<file path="src/rtl/cordic_sched_pkg.sv">
// Shared types and defaults for the two-port CORDIC issue scheduler.
package cordic_sched_pkg;

    localparam int LATENCY_DEFAULT = 47;
    localparam int THETA_W         = 32;

    typedef logic tag_t;

    typedef struct packed {
        logic valid;
        tag_t tag;
    } track_t;

endpackage

</file>
<file path="src/rtl/sched_fifo.sv">
// Synchronous first-word-fall-through response FIFO with occupancy count.
module sched_fifo #(
    parameter int DEPTH = 64,
    parameter int WIDTH = 32,
    parameter int CNT_W = $clog2(DEPTH + 1)
) (
    input  logic             clk,
    input  logic             reset_n,
    input  logic             wr_en,
    input  logic [WIDTH-1:0] wr_data,
    input  logic             rd_en,
    output logic             rd_valid,
    output logic [WIDTH-1:0] rd_data,
    output logic [CNT_W-1:0] count
);
    localparam int PTR_W = (DEPTH > 1) ? $clog2(DEPTH) : 1;

    logic [WIDTH-1:0] mem [DEPTH];
    logic [PTR_W-1:0] wr_ptr_reg;
    logic [PTR_W-1:0] rd_ptr_reg;
    logic [CNT_W-1:0] count_reg;
    logic             pop;

    // A pop against an empty FIFO is ignored.
    assign pop = rd_en && (count_reg != '0);

    always_ff @(posedge clk) begin
        if (wr_en) begin
            mem[wr_ptr_reg] <= wr_data;
        end
    end

    always_ff @(posedge clk or negedge reset_n) begin
        if (!reset_n) begin
            wr_ptr_reg <= '0;
            rd_ptr_reg <= '0;
            count_reg  <= '0;
        end else begin
            if (wr_en) begin
                wr_ptr_reg <= wr_ptr_reg + PTR_W'(1);
            end
            if (pop) begin
                rd_ptr_reg <= rd_ptr_reg + PTR_W'(1);
            end
            if (wr_en && !pop) begin
                count_reg <= count_reg + CNT_W'(1);
            end else if (pop && !wr_en) begin
                count_reg <= count_reg - CNT_W'(1);
            end
        end
    end

    // Head is forced to zero when empty so the output is clean during reset.
    assign rd_valid = (count_reg != '0);
    assign rd_data  = rd_valid ? mem[rd_ptr_reg] : '0;
    assign count    = count_reg;

endmodule

</file>
<file path="src/rtl/cordic_sched.sv">
// Round-robin, credit-limited issue of two requesters onto one pipelined CORDIC,
// with per-port response FIFOs filled from a latency-matched tag pipeline.
module cordic_sched
    import cordic_sched_pkg::*;
#(
    parameter int LATENCY    = LATENCY_DEFAULT,
    parameter int FIFO_DEPTH = 64
) (
    input  logic               clk,
    input  logic               reset_n,
    input  logic               req0_valid,
    input  logic [THETA_W-1:0] req0_theta,
    output logic               req0_ready,
    input  logic               req1_valid,
    input  logic [THETA_W-1:0] req1_theta,
    output logic               req1_ready,
    output logic               rsp0_valid,
    output logic [THETA_W-1:0] rsp0_data,
    input  logic               rsp0_ready,
    output logic               rsp1_valid,
    output logic [THETA_W-1:0] rsp1_data,
    input  logic               rsp1_ready,
    output logic [THETA_W-1:0] cordic_theta,
    input  logic [THETA_W-1:0] cordic_result,
    output logic               busy
);
    localparam int CNT_W = $clog2(FIFO_DEPTH + 1);

    logic [1:0]         req_valid;
    logic [1:0]         req_ready;
    logic [1:0]         elig;
    logic [1:0]         accept;
    logic [1:0]         rsp_valid;
    logic [1:0]         rsp_ready;
    logic [1:0]         pop;
    logic [1:0]         fifo_wr;
    logic [THETA_W-1:0] rsp_data   [2];
    logic [CNT_W-1:0]   fifo_count [2];

    logic   run_reg;
    logic   last_grant_reg;
    track_t track_reg [LATENCY];
    track_t track_tail;
    logic   inflight_any;

    assign req_valid = {req1_valid, req0_valid};
    assign rsp_ready = {rsp1_ready, rsp0_ready};

    // Holds ready low until the first edge after reset release.
    always_ff @(posedge clk or negedge reset_n) begin
        if (!reset_n) begin
            run_reg <= 1'b0;
        end else begin
            run_reg <= 1'b1;
        end
    end

    // Ready never looks at the port's own valid, only at the rival's.
    assign req_ready[0] = elig[0] && !(req_valid[1] && elig[1] && !last_grant_reg);
    assign req_ready[1] = elig[1] && !(req_valid[0] && elig[0] && last_grant_reg);
    assign accept       = req_valid & req_ready;

    always_comb begin
        cordic_theta = '0;
        if (accept[0]) begin
            cordic_theta = req0_theta;
        end else if (accept[1]) begin
            cordic_theta = req1_theta;
        end
    end

    always_ff @(posedge clk or negedge reset_n) begin
        if (!reset_n) begin
            last_grant_reg <= 1'b1;
        end else if (accept[0]) begin
            last_grant_reg <= 1'b0;
        end else if (accept[1]) begin
            last_grant_reg <= 1'b1;
        end
    end

    always_ff @(posedge clk or negedge reset_n) begin
        if (!reset_n) begin
            for (int i = 0; i < LATENCY; i++) begin
                track_reg[i] <= '0;
            end
        end else begin
            track_reg[0] <= '{valid: |accept, tag: tag_t'(accept[1])};
            for (int i = 1; i < LATENCY; i++) begin
                track_reg[i] <= track_reg[i-1];
            end
        end
    end

    assign track_tail = track_reg[LATENCY-1];

    always_comb begin
        inflight_any = 1'b0;
        for (int i = 0; i < LATENCY; i++) begin
            inflight_any = inflight_any | track_reg[i].valid;
        end
    end

    generate
        for (genvar gi = 0; gi < 2; gi++) begin : g_port
            logic [CNT_W-1:0] credit_reg;

            // Credit covers ops in flight plus FIFO occupancy, so a tail write never overflows.
            always_ff @(posedge clk or negedge reset_n) begin
                if (!reset_n) begin
                    credit_reg <= '0;
                end else if (accept[gi] && !pop[gi]) begin
                    credit_reg <= credit_reg + CNT_W'(1);
                end else if (pop[gi] && !accept[gi]) begin
                    credit_reg <= credit_reg - CNT_W'(1);
                end
            end

            assign elig[gi]    = run_reg && (credit_reg < CNT_W'(FIFO_DEPTH));
            assign fifo_wr[gi] = track_tail.valid && (track_tail.tag == tag_t'(gi));
            assign pop[gi]     = rsp_ready[gi] && rsp_valid[gi];

            sched_fifo #(
                .DEPTH (FIFO_DEPTH),
                .WIDTH (THETA_W),
                .CNT_W (CNT_W)
            ) u_fifo (
                .clk      (clk),
                .reset_n  (reset_n),
                .wr_en    (fifo_wr[gi]),
                .wr_data  (cordic_result),
                .rd_en    (rsp_ready[gi]),
                .rd_valid (rsp_valid[gi]),
                .rd_data  (rsp_data[gi]),
                .count    (fifo_count[gi])
            );
        end
    endgenerate

    assign req0_ready = req_ready[0];
    assign req1_ready = req_ready[1];
    assign rsp0_valid = rsp_valid[0];
    assign rsp1_valid = rsp_valid[1];
    assign rsp0_data  = rsp_data[0];
    assign rsp1_data  = rsp_data[1];
    assign busy       = inflight_any || (fifo_count[0] != '0) || (fifo_count[1] != '0);

endmodule

</file>
<file path="config.mk">
export PLATFORM = ihp-sg13g2
export DESIGN_NAME = cordic_sched
export DESIGN_NICKNAME = d
export VERILOG_FILES = /design/src/rtl/cordic_sched_pkg.sv /design/src/rtl/sched_fifo.sv /design/src/rtl/cordic_sched.sv
export SDC_FILE = /design/constraint.sdc
export NUM_CORES = 2
export LEC_CHECK = 0
export ABC_AREA = 0
export BUFFER_PORTS_ARGS = -buffer_cell sg13g2_buf_2
export CORE_UTILIZATION = 30
export DETAILED_ROUTE_END_ITERATION = 7
export GPL_TIMING_DRIVEN = 0
export SYNTH_ARGS = -nofsm -noshare
export SYNTH_HDL_FRONTEND = slang
export SYNTH_SLANG_ARGS = --single-unit
</file>
<file path="constraint.sdc">
create_clock -name clk -period 2.6 [get_ports clk]
set_clock_uncertainty 0.05 [all_clocks]
set_input_delay 0.52 -clock clk [delete_from_list [all_inputs] [get_ports clk]]
set_output_delay 0.52 -clock clk [all_outputs]
set_load 0.01 [all_outputs]
</file>
==> qor.txt <==
Critical path arrival = 3.43 ns
Yosys warnings = 1
Worst setup SP type = flop
Worst-Skew Late Latency = 0.58 ns
Well Taps = 0
Tmin final = 4.00 ns
Via density = 7.21
Final WL = 1350 mm
Setup ws final = -1.40 ns
Pwr Density = 507 mW/mm^2
Starting Density = 0.301
Cell Area, Synth = 0.356 mm^2
CTS Buf Count = 728
Design Area, Final = 0.453 mm^2
Worst setup path start = g_port[1].u_fifo.rd_ptr_reg[0]
Leakage = 49.2 uW
Area Growth Syn to Fin = 27.2%
Ys flop type = dfrbpq_1
RSZ-0062 raised after global routing = yes
Max FO, Critical Path = 6
Headroom to the max-slew limit = 0.505
DP Area = 0.396 mm^2
Die W = 1.12 mm
HP Class = reg2reg
# Max-Cap Violations = 0
Post-DRT Antenna Nets = 0
Clock sinks = 4244
Fin crit share = 1.54
H-tree Lvls = 7
Fin util = 0.383
Die H = 1.12 mm
Fin. Hold Viols = 0
Largest net degree at the start of global routing = 17
Via count = 144000
Synth Register Bits = 4244
Max-fanout violation count = 20
Register area share after synthesis = 0.584
Gate Count Post-Synth = 13200
DP Wirelength = 1060 mm
Ratio of cells with drive above 1 in the final layout = 0.138
Maximum VDD drop = 24.4 mV
Max FFs per register = 4096
HP Start = track_reg[14]
First-pass GRT wire length = 1680 mm
Drt first pass iters = 6
Clock Tree Root = buf_16
RD Place Congestion = 0.552
Clk slew on worst S/H paths = 0.03 ns
Routed WL per cell = 67.6 um
Setup Viol. Count Final = 77
Count of cell types in the netlist = 39
Worst Setup End Kind = output port
Status = finished, violations left
Critical Path RT = 2.03 ns
GR Util All Layers = 0.131
Slew @ Worst Pin = 1.24 ns
Number of global-route vias before repair = 136000
Clock buffer depth = 5
Avg Inst Size Synth = 27.0 um^2
Port buffer count = 170
Std-Cell Rows = 287
TritonCTS clock tree = built
Final #Nets = 19900
Achievable frequency = 0.250 GHz
Fin. max-slew vios = 0
Total congestion overflow = 0
Reg-to-reg startpoint = g_port[0].u_fifo.wr_ptr_reg[3]
Boundary Pins = 203
Initial antenna violation count = 95
WS Path Type = reg2out
Total power = 229000 uW
Failing checks = fanout limit, setup timing
Fillers = 68400
DRC violation count after routing = 0
Detailed Route Iter0 Violations = 16600
Die area = 1.26 mm^2
Core area = 1.18 mm^2
worst paths after layout:
path / to / slack (ns) / depth (start not counted)
max in group asynchronous: g_port[0].u_fifo.rd_ptr_reg[3] / 0.61 / 6
min: track_reg[12] / 0.14 / 0
min reg2reg: track_reg[12] / 0.14 / 0
max reg2reg: g_port[0].u_fifo.mem[17][17] / 0.09 / 10
max: rsp1_data[15] / -1.40 / 14
min in group asynchronous: g_port[1].credit_reg[3] / 0.64 / 3
placed cells by master (no fill, tap or decap), types with 39 or more instances in the layout:
| cell type | n |
|---|---|
| o21ai_1 | 506 |
| buf_16 | 1080 |
| mux2_1 | 4178 |
| a22oi_1 | 393 |
| a21oi_2 | 88 |
| nor2_1 | 200 |
| buf_4 | 528 |
| a221oi_1 | 165 |
| nand2_1 | 39 |
| dfrbpq_1 | 4233 |
| buf_2 | 533 |
| mux4_1 | 827 |
| nand3_1 | 56 |
| antennanp | 86 |
| buf_1 | 1583 |
| buf_8 | 414 |
| nand2b_1 | 396 |
| tiehi | 4097 |
| a21oi_1 | 66 |
| xnor2_1 | 41 |
| nor2b_1 | 43 |
| inv_1 | 48 |
| nand4_1 | 40 |
synth_stat cells, drive strengths merged (33+ instances only):
library cell	count	area, um^2
a22oi	393	4260
a21oi	154	1400
nand2b	396	3590
dfrbpq	4244	208000
xnor2	41	595
nand4	40	435
mux4	827	31500
o21ai	506	4590
buf	1565	17500
nor3	37	343
nand3	56	508
a221oi	165	2400
nor2	226	1640
nand2	41	301
or2	33	299
nor2b	51	466
inv	56	312
a21o	37	470
mux2	4181	75900
power breakdown:
group	total [uW]	internal [uW]	switching, uW
Clock	63800	41800	21900
Combinational	75700	33700	41900
Sequential	90100	89600	429
layer usage:
layer   wire, um  global-route usage
Metal2    553000               0.267
Metal3    621000               0.223
Metal4    137000              0.0273
Metal5     37300              0.0121
per-stage QoR:
step	setup TNS [ns]	worst slack, ns	std cells	hold WS (ns)
after floorplan	0	0.721	17300	0.134
after global placement	-109.20	-1.58	17400	0.135
after detailed placement	-173.49	-3.10	18700	0.134
after CTS	-89.43	-1.56	19700	0.00200
after global routing	-91.15	-1.74	19900	0.0102
final	-66.05	-1.40	20000	0.138
kinds of logic after synthesis:
logic type	share of synthesized area
AOI/OAI and AO/OA	0.0368
xor gates and xnor gates	0.00212
buffers and inverters	0.0501
DFF	0.584
and+or+nand+nor	0.0251
muxes	0.302
other	0.0000204
timing repair:
action / CTS / global route
pin swaps: 203 / 278
hold buffers: 25 / 3
resized for setup: 1609 / 593
setup buffers: 228 / 201
setup endpoints to repair: 153 / 413
endpoints found under the hold margin: 73 / 7
area by class of cell:
cell class	count	area, um^2	area share
sequential	4244	208000	0.459
multi-input combinational	7300	131000	0.289
clock buffer	747	33900	0.0749
tie	4097	29700	0.0657
timing repair buffer	1881	27200	0.0602
buffer	1538	22100	0.0488
antenna	86	468	0.00103
inverter	56	359	0.000794
clock inverter	2	14.5	0.0000321
critical path, cell delays in order (launching register included):
cell and delay (ns):
dfrbpq_1 0.18, buf_8 0.10, buf_1 0.09, buf_8 0.08
buf_16 0.07, buf_2 0.09, buf_8 0.10, buf_16 0.10
buf_1 0.10, mux4_1 0.23, mux2_1 0.12, a221oi_1 0.79
a221oi_1 0.36, or3_2 0.32, buf_8 0.11
No activity file was read; power rests on OpenSTA's default activity.
